==> config.mk <==
export PLATFORM = ihp-sg13g2
export DESIGN_NAME = regfile_wb_arbiter_flat
export DESIGN_NICKNAME = d
export VERILOG_FILES = /design/src/rtl/regfile_wb_arbiter_pkg.sv /design/src/rtl/regfile_wb_arbiter_if.sv /design/src/rtl/regfile_wb_arbiter_wb_rr_arbiter.sv /design/src/rtl/regfile_wb_arbiter.sv /design/src/flat_wrapper.sv
export SDC_FILE = /design/constraint.sdc
export NUM_CORES = 1
export LEC_CHECK = 0
export BUFFER_PORTS_ARGS = -buffer_cell sg13g2_buf_4
export CAP_MARGIN = 25
export CORE_UTILIZATION = 48
export CTS_CLUSTER_SIZE = 8
export DETAILED_ROUTE_END_ITERATION = 10
export HOLD_SLACK_MARGIN = 0.05
export PLACE_DENSITY = 0.85
export SLEW_MARGIN = 20
export SYNTH_ARGS = -nofsm -noshare
export SYNTH_HDL_FRONTEND = slang
export SYNTH_SLANG_ARGS = --single-unit
==> constraint.sdc <==
create_clock -name clk -period 1.8 [get_ports clk]
set_clock_uncertainty 0.1 [all_clocks]
set_input_delay 0.27 -clock clk [delete_from_list [all_inputs] [get_ports clk]]
set_output_delay 0.27 -clock clk [all_outputs]
set_load 0.01 [all_outputs]
==> src/rtl/regfile_wb_arbiter_pkg.sv <==
// regfile_wb_arbiter_pkg: shared widths and requester ids for the writeback arbiter
package regfile_wb_arbiter_pkg;
  localparam int XLEN_D = 32;
  localparam int NREG_D = 32;
  localparam int AW_D = 5;
  typedef enum logic {REQ_ALU = 1'b0, REQ_LSU = 1'b1} req_id_e;
endpackage

==> src/rtl/regfile_wb_arbiter_if.sv <==
// regfile_wb_arbiter_if: writeback requesters, register file write port and issue scoreboard signals
interface regfile_wb_arbiter_if #(parameter int XLEN = 32, parameter int NREG = 32, parameter int AW = 5);
  logic alu_valid, alu_ready, lsu_valid, lsu_ready;
  logic [AW-1:0] alu_rd, lsu_rd;
  logic [XLEN-1:0] alu_data, lsu_data;
  logic rf_we;
  logic [AW-1:0] rf_wa;
  logic [XLEN-1:0] rf_wd;
  logic iss_valid, iss_hazard;
  logic [AW-1:0] iss_rd, iss_rs1, iss_rs2;
  logic [NREG-1:0] pending;
  modport slave (
    input alu_valid, alu_rd, alu_data, lsu_valid, lsu_rd, lsu_data, iss_valid, iss_rd, iss_rs1, iss_rs2,
    output alu_ready, lsu_ready, rf_we, rf_wa, rf_wd, iss_hazard, pending
  );
  modport master (
    output alu_valid, alu_rd, alu_data, lsu_valid, lsu_rd, lsu_data, iss_valid, iss_rd, iss_rs1, iss_rs2,
    input alu_ready, lsu_ready, rf_we, rf_wa, rf_wd, iss_hazard, pending
  );
endinterface

==> src/rtl/regfile_wb_arbiter_wb_rr_arbiter.sv <==
// wb_rr_arbiter: two-way round-robin grant; last-grant moves only on a transfer
module wb_rr_arbiter
  import regfile_wb_arbiter_pkg::*;
(
  input  logic clk,
  input  logic rst,
  input  logic alu_valid,
  input  logic lsu_valid,
  output logic alu_ready,
  output logic lsu_ready
);
  req_id_e last;
  always_comb begin
    alu_ready = !rst && alu_valid && (!lsu_valid || last == REQ_LSU);
    lsu_ready = !rst && lsu_valid && (!alu_valid || last == REQ_ALU);
  end
  always_ff @(posedge clk)
    if (rst) last <= REQ_LSU;
    else if (alu_ready) last <= REQ_ALU;
    else if (lsu_ready) last <= REQ_LSU;
endmodule

==> src/rtl/regfile_wb_arbiter.sv <==
// regfile_wb_arbiter: arbitrates ALU/LSU writebacks onto one register file write port.
// Define WB_SCOREBOARD_EN to build the per-register pending scoreboard and issue hazard check.
module regfile_wb_arbiter
  import regfile_wb_arbiter_pkg::*;
#(
  parameter int XLEN = XLEN_D,
  parameter int NREG = NREG_D,
  parameter int AW = AW_D
) (
  input logic clk,
  input logic rst,
  regfile_wb_arbiter_if.slave bus
);
  logic alu_ready, lsu_ready, take, wr, we;
  logic [AW-1:0] sel_rd, wa;
  logic [XLEN-1:0] sel_data, wd;
  wb_rr_arbiter u_arb (
    .clk(clk),
    .rst(rst),
    .alu_valid(bus.alu_valid),
    .lsu_valid(bus.lsu_valid),
    .alu_ready(alu_ready),
    .lsu_ready(lsu_ready)
  );
  always_comb begin
    take = alu_ready || lsu_ready;
    sel_rd = alu_ready ? bus.alu_rd : bus.lsu_rd;
    sel_data = alu_ready ? bus.alu_data : bus.lsu_data;
    wr = take && sel_rd != '0;
  end
  // address/data only move on a real write, so x0 transfers leave them untouched
  always_ff @(posedge clk)
    if (rst) begin
      we <= 1'b0;
      wa <= '0;
      wd <= '0;
    end else begin
      we <= wr;
      if (wr) begin
        wa <= sel_rd;
        wd <= sel_data;
      end
    end
  assign bus.alu_ready = alu_ready;
  assign bus.lsu_ready = lsu_ready;
  assign bus.rf_we = we;
  assign bus.rf_wa = wa;
  assign bus.rf_wd = wd;
`ifdef WB_SCOREBOARD_EN
  logic [NREG-1:0] pend, set_m, clr_m;
  always_comb begin
    set_m = (bus.iss_valid && bus.iss_rd != '0) ? NREG'(1) << bus.iss_rd : '0;
    clr_m = wr ? NREG'(1) << sel_rd : '0;
  end
  // set is applied after clear so a same-edge issue to the same rd wins
  always_ff @(posedge clk)
    if (rst) pend <= '0;
    else pend <= (pend & ~clr_m) | set_m;
  assign bus.pending = pend;
  assign bus.iss_hazard = bus.iss_valid && (pend[bus.iss_rs1] || pend[bus.iss_rs2]);
`else
  logic unused_iss;
  assign unused_iss = ^{bus.iss_valid, bus.iss_rd, bus.iss_rs1, bus.iss_rs2};
  assign bus.pending = {NREG{1'b0}};
  assign bus.iss_hazard = 1'b0;
`endif
endmodule
==> src/flat_wrapper.sv <==
// flat-port wrapper written by rule: the top's interface ports become plain ports
module regfile_wb_arbiter_flat import regfile_wb_arbiter_pkg::*;
#(
  parameter int XLEN = XLEN_D,
  parameter int NREG = NREG_D,
  parameter int AW = AW_D
)
  (clk, rst, bus_alu_valid, bus_alu_rd, bus_alu_data, bus_lsu_valid, bus_lsu_rd, bus_lsu_data, bus_iss_valid, bus_iss_rd, bus_iss_rs1, bus_iss_rs2, bus_alu_ready, bus_lsu_ready, bus_rf_we, bus_rf_wa, bus_rf_wd, bus_iss_hazard, bus_pending);
  regfile_wb_arbiter_if #(.XLEN(XLEN), .NREG(NREG), .AW(AW)) bus_i ();
  input logic clk;
  input logic rst;
  input wire logic [$bits(bus_i.alu_valid)-1:0] bus_alu_valid;
  input wire logic [$bits(bus_i.alu_rd)-1:0] bus_alu_rd;
  input wire logic [$bits(bus_i.alu_data)-1:0] bus_alu_data;
  input wire logic [$bits(bus_i.lsu_valid)-1:0] bus_lsu_valid;
  input wire logic [$bits(bus_i.lsu_rd)-1:0] bus_lsu_rd;
  input wire logic [$bits(bus_i.lsu_data)-1:0] bus_lsu_data;
  input wire logic [$bits(bus_i.iss_valid)-1:0] bus_iss_valid;
  input wire logic [$bits(bus_i.iss_rd)-1:0] bus_iss_rd;
  input wire logic [$bits(bus_i.iss_rs1)-1:0] bus_iss_rs1;
  input wire logic [$bits(bus_i.iss_rs2)-1:0] bus_iss_rs2;
  output wire logic [$bits(bus_i.alu_ready)-1:0] bus_alu_ready;
  output wire logic [$bits(bus_i.lsu_ready)-1:0] bus_lsu_ready;
  output wire logic [$bits(bus_i.rf_we)-1:0] bus_rf_we;
  output wire logic [$bits(bus_i.rf_wa)-1:0] bus_rf_wa;
  output wire logic [$bits(bus_i.rf_wd)-1:0] bus_rf_wd;
  output wire logic [$bits(bus_i.iss_hazard)-1:0] bus_iss_hazard;
  output wire logic [$bits(bus_i.pending)-1:0] bus_pending;
  assign bus_i.alu_valid = bus_alu_valid;
  assign bus_i.alu_rd = bus_alu_rd;
  assign bus_i.alu_data = bus_alu_data;
  assign bus_i.lsu_valid = bus_lsu_valid;
  assign bus_i.lsu_rd = bus_lsu_rd;
  assign bus_i.lsu_data = bus_lsu_data;
  assign bus_i.iss_valid = bus_iss_valid;
  assign bus_i.iss_rd = bus_iss_rd;
  assign bus_i.iss_rs1 = bus_iss_rs1;
  assign bus_i.iss_rs2 = bus_iss_rs2;
  assign bus_alu_ready = bus_i.alu_ready;
  assign bus_lsu_ready = bus_i.lsu_ready;
  assign bus_rf_we = bus_i.rf_we;
  assign bus_rf_wa = bus_i.rf_wa;
  assign bus_rf_wd = bus_i.rf_wd;
  assign bus_iss_hazard = bus_i.iss_hazard;
  assign bus_pending = bus_i.pending;
  regfile_wb_arbiter #(.XLEN(XLEN), .NREG(NREG), .AW(AW)) u_core (.clk(clk), .rst(rst), .bus(bus_i));
endmodule
==> results of run 1 <==
-- area by class of cell --
type | count | area, µm²
tie cells | 72 | 523
repair buffers | 154 | 1970
fillers | 406 | 2160
clock inverters | 1 | 5.44
multi-input cells | 166 | 1660
clock buffers | 9 | 131
flip-flops and latches | 39 | 1910
-- sequential cells by signal (all words and copies together) (netlist names) --
register,cells
u_core.bus.rf_wd,32
u_core.bus.rf_wa,5
u_core.bus.rf_we,1
u_core.u_arb.last,1
-- cells by family after synthesis --
family                 after synthesis
DFF                                 39
other                                2
AOI/OAI and AO/OA                   74
buffers and inverters               58
and+or+nand+nor                     91
muxes                                1
-- routing by layer --
metal   up-vias  part of all wire, %
Metal1     1214                    -
Metal3       38                   40
Metal5        -                    0
Metal2     1022                   58
Metal4        0                  1.9
-- cells in the final DEF (no fill, tap or decap), types with 2 or more instances in the layout --
cell type and count:
buf_1 37, nand3_1 2, nand2b_2 2, dfrbpq_1 39, nand3b_1 2, a221oi_1 35
a21oi_1 2, nand2b_1 38, buf_4 126, o21ai_1 37, nand2_1 3, tielo 33
tiehi 39, nor2_1 40
-- synthesized netlist by cell type, drive strengths merged --
cell type   n
nand2       3
buf        58
nand3b      2
nor3        1
nor2       40
dfrbpq     39
nand2b     40
nand3       2
o21ai      37
or4         1
tielo       1
mux2        1
a21oi       2
nor4        1
nor2b       1
a221oi     35
tiehi       1
-- worst max-delay path, delay by kind of cell (launching register included) --
family / cells / cell delay (ns)
flops: 1 / 0.21
buf+inv: 3 / 0.49
simple gates: 2 / 0.23
-- path summary, 6_finish.rpt --
kind | cells past startpoint | endpoint | startpoint
setup reg to reg | 8 | u_core.bus.rf_wd[2] | u_core.u_arb.last
hold / removal | 2 | u_core.u_arb.last | rst
hold reg to reg | 2 | u_core.bus.rf_wa[4] | u_core.bus.rf_wa[4]
setup / recovery | 5 | bus_alu_ready | u_core.u_arb.last
-- stage by stage --
stage	setup slack, ns	power (W)	cells	area [µm²]	util (%)
after floorplan	0.519	0.00152	335	4620	-
after global placement	0.277	0.00172	431	6060	72.5
after detailed placement	0.210	0.00174	431	6060	72.5
after CTS	0.278	0.00211	441	6200	74.1
after global routing	0.180	0.00220	441	6200	74.1
final	0.287	0.00211	441	6200	74.1
-- where the power goes --
part / switching [W] / total [W] / internal (W)
Sequential: 0.0000297 / 0.00130 / 0.00127
Combinational: 0.000196 / 0.000431 / 0.000235
Clock: 0.000193 / 0.000377 / 0.000185
Total: 0.000418 / 0.00211 / 0.00169
==> results.md, run 1 <==
- Final wirelength: 11100 µm
- Critical-path top delay cell: dfrbpq_1
- Yosys warnings: 1
- DR WL/cell: 25.1 µm
- Via count: 2274
- Data required, critical path: 1.43 ns
- WP data arrival: 1.14 ns
- Max-fanout violation count: 0
- DRT Pass-1 Iters: 4
- H-Tree Depth: 3
- GRT Residual Overflow: 0
- Antenna violations before repair: 0
- RSZ-0062 raised after global routing: false
- Post-synthesis simple-gate area fraction: 19.0%
- P_leak: 180 nW
- Maximum fanout along the worst path: 8
- Number of setup buffers added after CTS: 0
- Worst Hold Class: in -> reg
- Synth-to-Final Area Change: 50.8%
- Starting Density: 49.1%
- Power Dens Cells: 340 nW/µm²
- CP cell instances: nor2b_1 -> nor2_1 -> buf_1 -> buf_1 -> buf_4
- Post-route DRC: 0
- Largest family of logic cells by synthesized area: compound AO/OA/AOI/OAI gates
- Detail Route Antenna Nets: 0
- Slew Viols, Final: 0
- Worst setup EP type: output pin
- N_diodes: 0
- #FFs+latches synth: 39
- WHS: 0.158 ns
- Die ar.: 16300 µm²
- Routing usage on Metal4: 0%
- Final min period: 1.51 ns
- Startpoint Class: register
- Fmax: 661 MHz
- Layout Nets: 536
- Internal reg-to-reg setup slack: 0.34 ns
- Xor and xnor fraction of the mapped netlist area: 0%
- Top post-synthesis cells by area: dfrbpq_1 (47%), a221oi_1 (12%), nand2b_1 (8.4%), o21ai_1 (8.2%), buf_1 (8.0%)
- Multiplexer share of the synthesized area: 0.442%
- Hold-fix buffers, CTS: 0
- Metal3 GRT Util: 12.5%
- Worst-path clk slew: 0.04 ns
- Final Hold Viols: 0
- Via density: 5.16
- CTS root buf: buf_4
- Final Setup Violations: 0
- Chip width: 128 µm
- Peak supply drop: 0.00273 V
- Metal3 wire len: 4400 µm
- Total core area: 8360 µm²
- I/O Pins: 167
- Compound-Gate Fraction of Synth Area: 21.0%
- Die Ht: 128 µm
- Crit path top cell by count: buf_1
- Avg Cell Area, Syn: 15.5 µm²
- Run status: finished clean
- Critical path's largest stage delay: 0.21 ns
- Post-CTS sizing: 0
- CTS tree: done
- Yosys top cell area share: 46.5%
- Seq/Total Area, Yosys: 46.5%
- DP Wirelength: 9460 µm
- WL Metal4: 214 µm
- Row Count: 24
- Total CTS buffers: 9
- Tap Count: 0
- Port bufs: 117
- RePlAce Congestion: 0.527
- Worst-margin pin slew: 0.174 ns
- Fin Setup TNS: 0 ns
- Fraction of layout cells with a size suffix above 1: 29.3%
- Clock sinks: 39
- GR Util Metal2: 25.9%
- WS Path Type: reg -> out
- Largest net degree at the start of global routing: 9
- Worst-Skew Late Latency: 0.22 ns
- Final period utilization: 84.1%
- Global-route wire length before repair: 16100 µm
- Max Buffers Root-to-Sink: 2
- Drt initial violations: 193
- Routed Metal2 length: 6450 µm
- Busiest grt layer: Metal2
- Netlist Area Pre-Place: 4110 µm²
- Unique masters post-synth: 21
- Vias in the first global route: 2293
- Max-cap violations: 0
- Yosys top cell by area: dfrbpq_1
- Mapped Cells: 265
- Slew HR: 93.1%
- Tot GR Track Use: 9.18%
(Power assumes the default switching activity.)
==> run 2, diff against run 1 <==
--- a/config.mk
+++ b/config.mk
@@ -5,13 +5,14 @@
 export SDC_FILE = /design/constraint.sdc
 export NUM_CORES = 1
 export LEC_CHECK = 0
+export ABC_AREA = 1
 export BUFFER_PORTS_ARGS = -buffer_cell sg13g2_buf_4
 export CAP_MARGIN = 25
-export CORE_UTILIZATION = 48
+export CORE_UTILIZATION = 46
 export CTS_CLUSTER_SIZE = 8
 export DETAILED_ROUTE_END_ITERATION = 10
 export HOLD_SLACK_MARGIN = 0.05
-export PLACE_DENSITY = 0.85
+export PLACE_DENSITY = 0.8
 export SLEW_MARGIN = 20
 export SYNTH_ARGS = -nofsm -noshare
 export SYNTH_HDL_FRONTEND = slang
==> constraint.sdc (replaced) <==
create_clock -name clk -period 1.5 [get_ports clk]
set_clock_uncertainty 0.1 [all_clocks]
set_input_delay 0.225 -clock clk [delete_from_list [all_inputs] [get_ports clk]]
set_output_delay 0.225 -clock clk [all_outputs]
set_load 0.01 [all_outputs]
==> run 2 against run 1 <==
Area after synthesis is 9.1% higher; via count grew 5.3%; register-to-register slack worse by 0.19 ns; worst hold slack lost 0.0077 ns; core utilization shrank 1.2 points; setup slack got worse by 0.14 ns; critical path depth up 7; sequential power grew 21%; cell count up 19%; clock power grew 20%; first-iteration DRC count is 45% lower; largest cell class unchanged.
==> results.md, run 2 <==
- CTS tree: done
- Tap Count: 0 (unchanged)
- DP Wirelength: 9580 µm (+1.2%)
- Via density: 4.58 (-11%)
- Top Layer Used: Metal4
- Seq/Total Area, Yosys: 42.6% (-3.9 points)
- Run status: finished clean
- Maximum fanout along the worst path: 8 (unchanged)
- H-Tree Depth: 3 (unchanged)
- Power Dens Cells: 388 nW/µm² (+14%)
- Cell area after layout: 6780 µm² (+9.4%)
- Die ar.: 17900 µm² (+9.9%)
- Placed cell count: 511 (+19%)
- I/O Pins: 167 (unchanged)
- #FFs+latches synth: 39 (unchanged)
- Netlist Area Pre-Place: 4480 µm² (+9.1%)
- Final Setup Violations: 0 (unchanged)
- Final wirelength: 11100 µm (+0.23%)
- Ys flop type: dfrbpq_1
- Antenna violations before repair: 0 (unchanged)
- Unique masters post-synth: 18 (-14%)
- P_leak: 202 nW (+12%)
- Die Ht: 134 µm (+4.8%)
- Internal power: 0.00208 W (+23%)
- Row Count: 25 (+4.2%)
- PnR worst setup slack: 0.148 ns (-0.138 ns)
- CTS root buf: buf_4
- Clock sinks: 39 (unchanged)
- Slew HR: 93.2% (+0.16 points)
- Detail Route Antenna Nets: 0 (unchanged)
- Layout Nets: 618 (+15%)
- Sequential Power Share: 59.8% (-1.8 points)
- Final Hold Viols: 0 (unchanged)
- Most common cell after layout, fill and taps aside: buf_4
- Final period utilization: 90.1%
- Slew Viols, Final: 0 (unchanged)
- RSZ-0062 raised after global routing: true
- Worst-path clk slew: 0.04 ns (about the same)
- Peak supply drop: 0.00488 V (+79%)
- Switching power: 0.000548 W (+31%)
- Max reg flops: 32 (unchanged)
- Fmax: 740 MHz
- Post-route DRC: 0 (unchanged)
- Synth cell count leaders: buf_1 (46), nand2_1 (46), nand3_1 (42)
- Combinational group share of total power: 23.0% (+2.6 points)
- Mapped Cells: 339 (+28%)
- Final min period: 1.35 ns
- Worst-margin pin slew: 0.169 ns (-0.00406 ns)
- DP Area: 6590 µm² (+8.7%)
- RePlAce Congestion: 0.610 (+16%)
- Worst slack, placed: 0.00163 ns (-0.209 ns)
- Yosys top cell area share: 42.6% (-3.9 points)
- Drt initial violations: 107 (-45%)
- Fillers: 484 (+19%)
- WS Path Type: reg -> reg
- Yosys warnings: 1 (unchanged)
- Startpoint Class: register
- Port bufs: 117 (unchanged)
- Yosys top cell by area: dfrbpq_1
- Register area: 1910 µm² (unchanged)
- DRT Pass-1 Iters: 4 (unchanged)
- Worst Hold Class: in -> reg
- Max-cap violations: 0 (unchanged)
- WHS: 0.150 ns (-0.00774 ns)
- Routed Metal2 length: 5890 µm (-8.8%)
- WP data arrival: 1.34 ns (+0.20 ns)
- Worst setup EP type: register
- Metal3 wire len: 5120 µm (+16%)
- Tot GR Track Use: 8.55% (-0.64 points)
- WL Metal4: 78 µm (-64%)
- Synth-to-Final Area Change: 51.4%
- Chip width: 134 µm (+4.8%)
- Fraction of layout cells with a size suffix above 1: 34.0% (+4.8 points)
- Data required, critical path: 1.49 ns (+0.06 ns)
- Worst-Skew Late Latency: 0.22 ns (about the same)
- Max-fanout violation count: 0 (unchanged)
- GRT Residual Overflow: 0 (unchanged)
- Via count: 2395 (+5.3%)
- Top post-synthesis cells by area: dfrbpq_1 (43%), nand3_1 (8.5%), a21oi_1 (7.5%), buf_1 (7.5%), nand2_1 (7.5%)
- Most frequent cells in the layout: buf_4 (133), nand2_1 (46), nand3_1 (42)
- Avg Cell Area, Syn: 13.2 µm² (-15%)
- Total CTS buffers: 9 (unchanged)
- Clock power share: 17.3% (-0.6 points)
- N_diodes: 0 (unchanged)
- Vias in the first global route: 2547 (+11%)
- Sw Share: 20.8% (+0.98 points)
- DR WL/cell: 21.2 µm (-15%)
- Max Buffers Root-to-Sink: 2 (unchanged)
- Area of the multi-input gates: 2080 µm² (+25%)
- Starting Density: 48.2% (-0.96 points)
- Final cell count without fillers: 523 (+19%)
- Global-route wire length before repair: 16900 µm (+5.2%)
- Largest net degree at the start of global routing: 9 (unchanged)
- Total core area: 9300 µm² (+11%)
==> run 2: worst paths after layout <==
| kind | from | endpoint | slack (ns) | cells after the start |
|---|---|---|---|---|
| setup reg to reg | u_core.u_arb.last | u_core.bus.rf_wd[28] | 0.15 | 12 |
| setup / recovery | u_core.u_arb.last | u_core.bus.rf_wd[28] | 0.15 | 12 |
| hold / removal | bus_alu_valid | u_core.u_arb.last | 0.15 | 4 |
| hold reg to reg | u_core.bus.rf_wd[6] | u_core.bus.rf_wd[6] | 0.21 | 2 |
==> run 2: timing repair <==
item / 4_1_cts / 5_1_grt
setup buffers: 0 / 0
hold endpoints to repair: 0 / 2
hold buffers: 0 / 2
setup endpoints to repair: 0 / 18
gates resized for setup: 0 / 4
==> run 2: cell families (layout without fill, tap and decap cells) <==
family                 Yosys count  after routing  synth area share (%)
other                            2             72                 0.324
buffers and inverters           59            173                  10.7
and+or+nand+nor                201            201                  38.7
AOI/OAI and AO/OA               38             38                  7.70
DFF                             39             39                  42.6
==> run 2: layer usage <==
metal | GRT usage, % | vias up
Metal1 | - | 1381
Metal2 | 21.2 | 995
Metal3 | 13.9 | 19
Metal4 | 0 | 0
Metal5 | 0 | -
==> run 2: power by group through the flow <==
stage	Combinational (W)	Sequential (W)	Clock [W]
2_1_floorplan	0.000284	0.00160	0
3_3_place_gp	0.000580	0.00158	0
3_5_place_dp	0.000591	0.00159	0
4_1_cts	0.000593	0.00157	0.000469
5_1_grt	0.000665	0.00158	0.000509
6_report	0.000604	0.00157	0.000454
==> run 2: worst max-delay path, stage by stage (launching register included) <==
cell	delay (ns)
dfrbpq_1	0.20
inv_1	0.05
nand2_2	0.04
nand2_2	0.10
nand2_1	0.07
nand2_2	0.07
nor3_1	0.14
nand2_2	0.07
buf_4	0.11
buf_2	0.11
nand3_1	0.05
nand2_1	0.05
nor2_1	0.07
==> run 2: area by class of cell <==
| class | instances | share of cell area (%) |
|---|---|---|
| multi-input cells | 239 | 30.6 |
| inverters | 6 | 0.535 |
| flip-flops and latches | 39 | 28.2 |
| clock buffers | 9 | 1.93 |
| repair buffers | 157 | 30.9 |
| tie cells | 72 | 7.71 |
| clock inverters | 1 | 0.0803 |
==> run 2: per-stage QoR <==
step | total power (W) | utilization (%) | setup TNS (ns)
after floorplan | 0.00188 | - | 0
after global placement | 0.00216 | 70.8 | 0
after detailed placement | 0.00218 | 70.8 | 0
after CTS | 0.00264 | 72.3 | 0
after global routing | 0.00275 | 72.9 | -0.0113
final | 0.00263 | 72.9 | 0
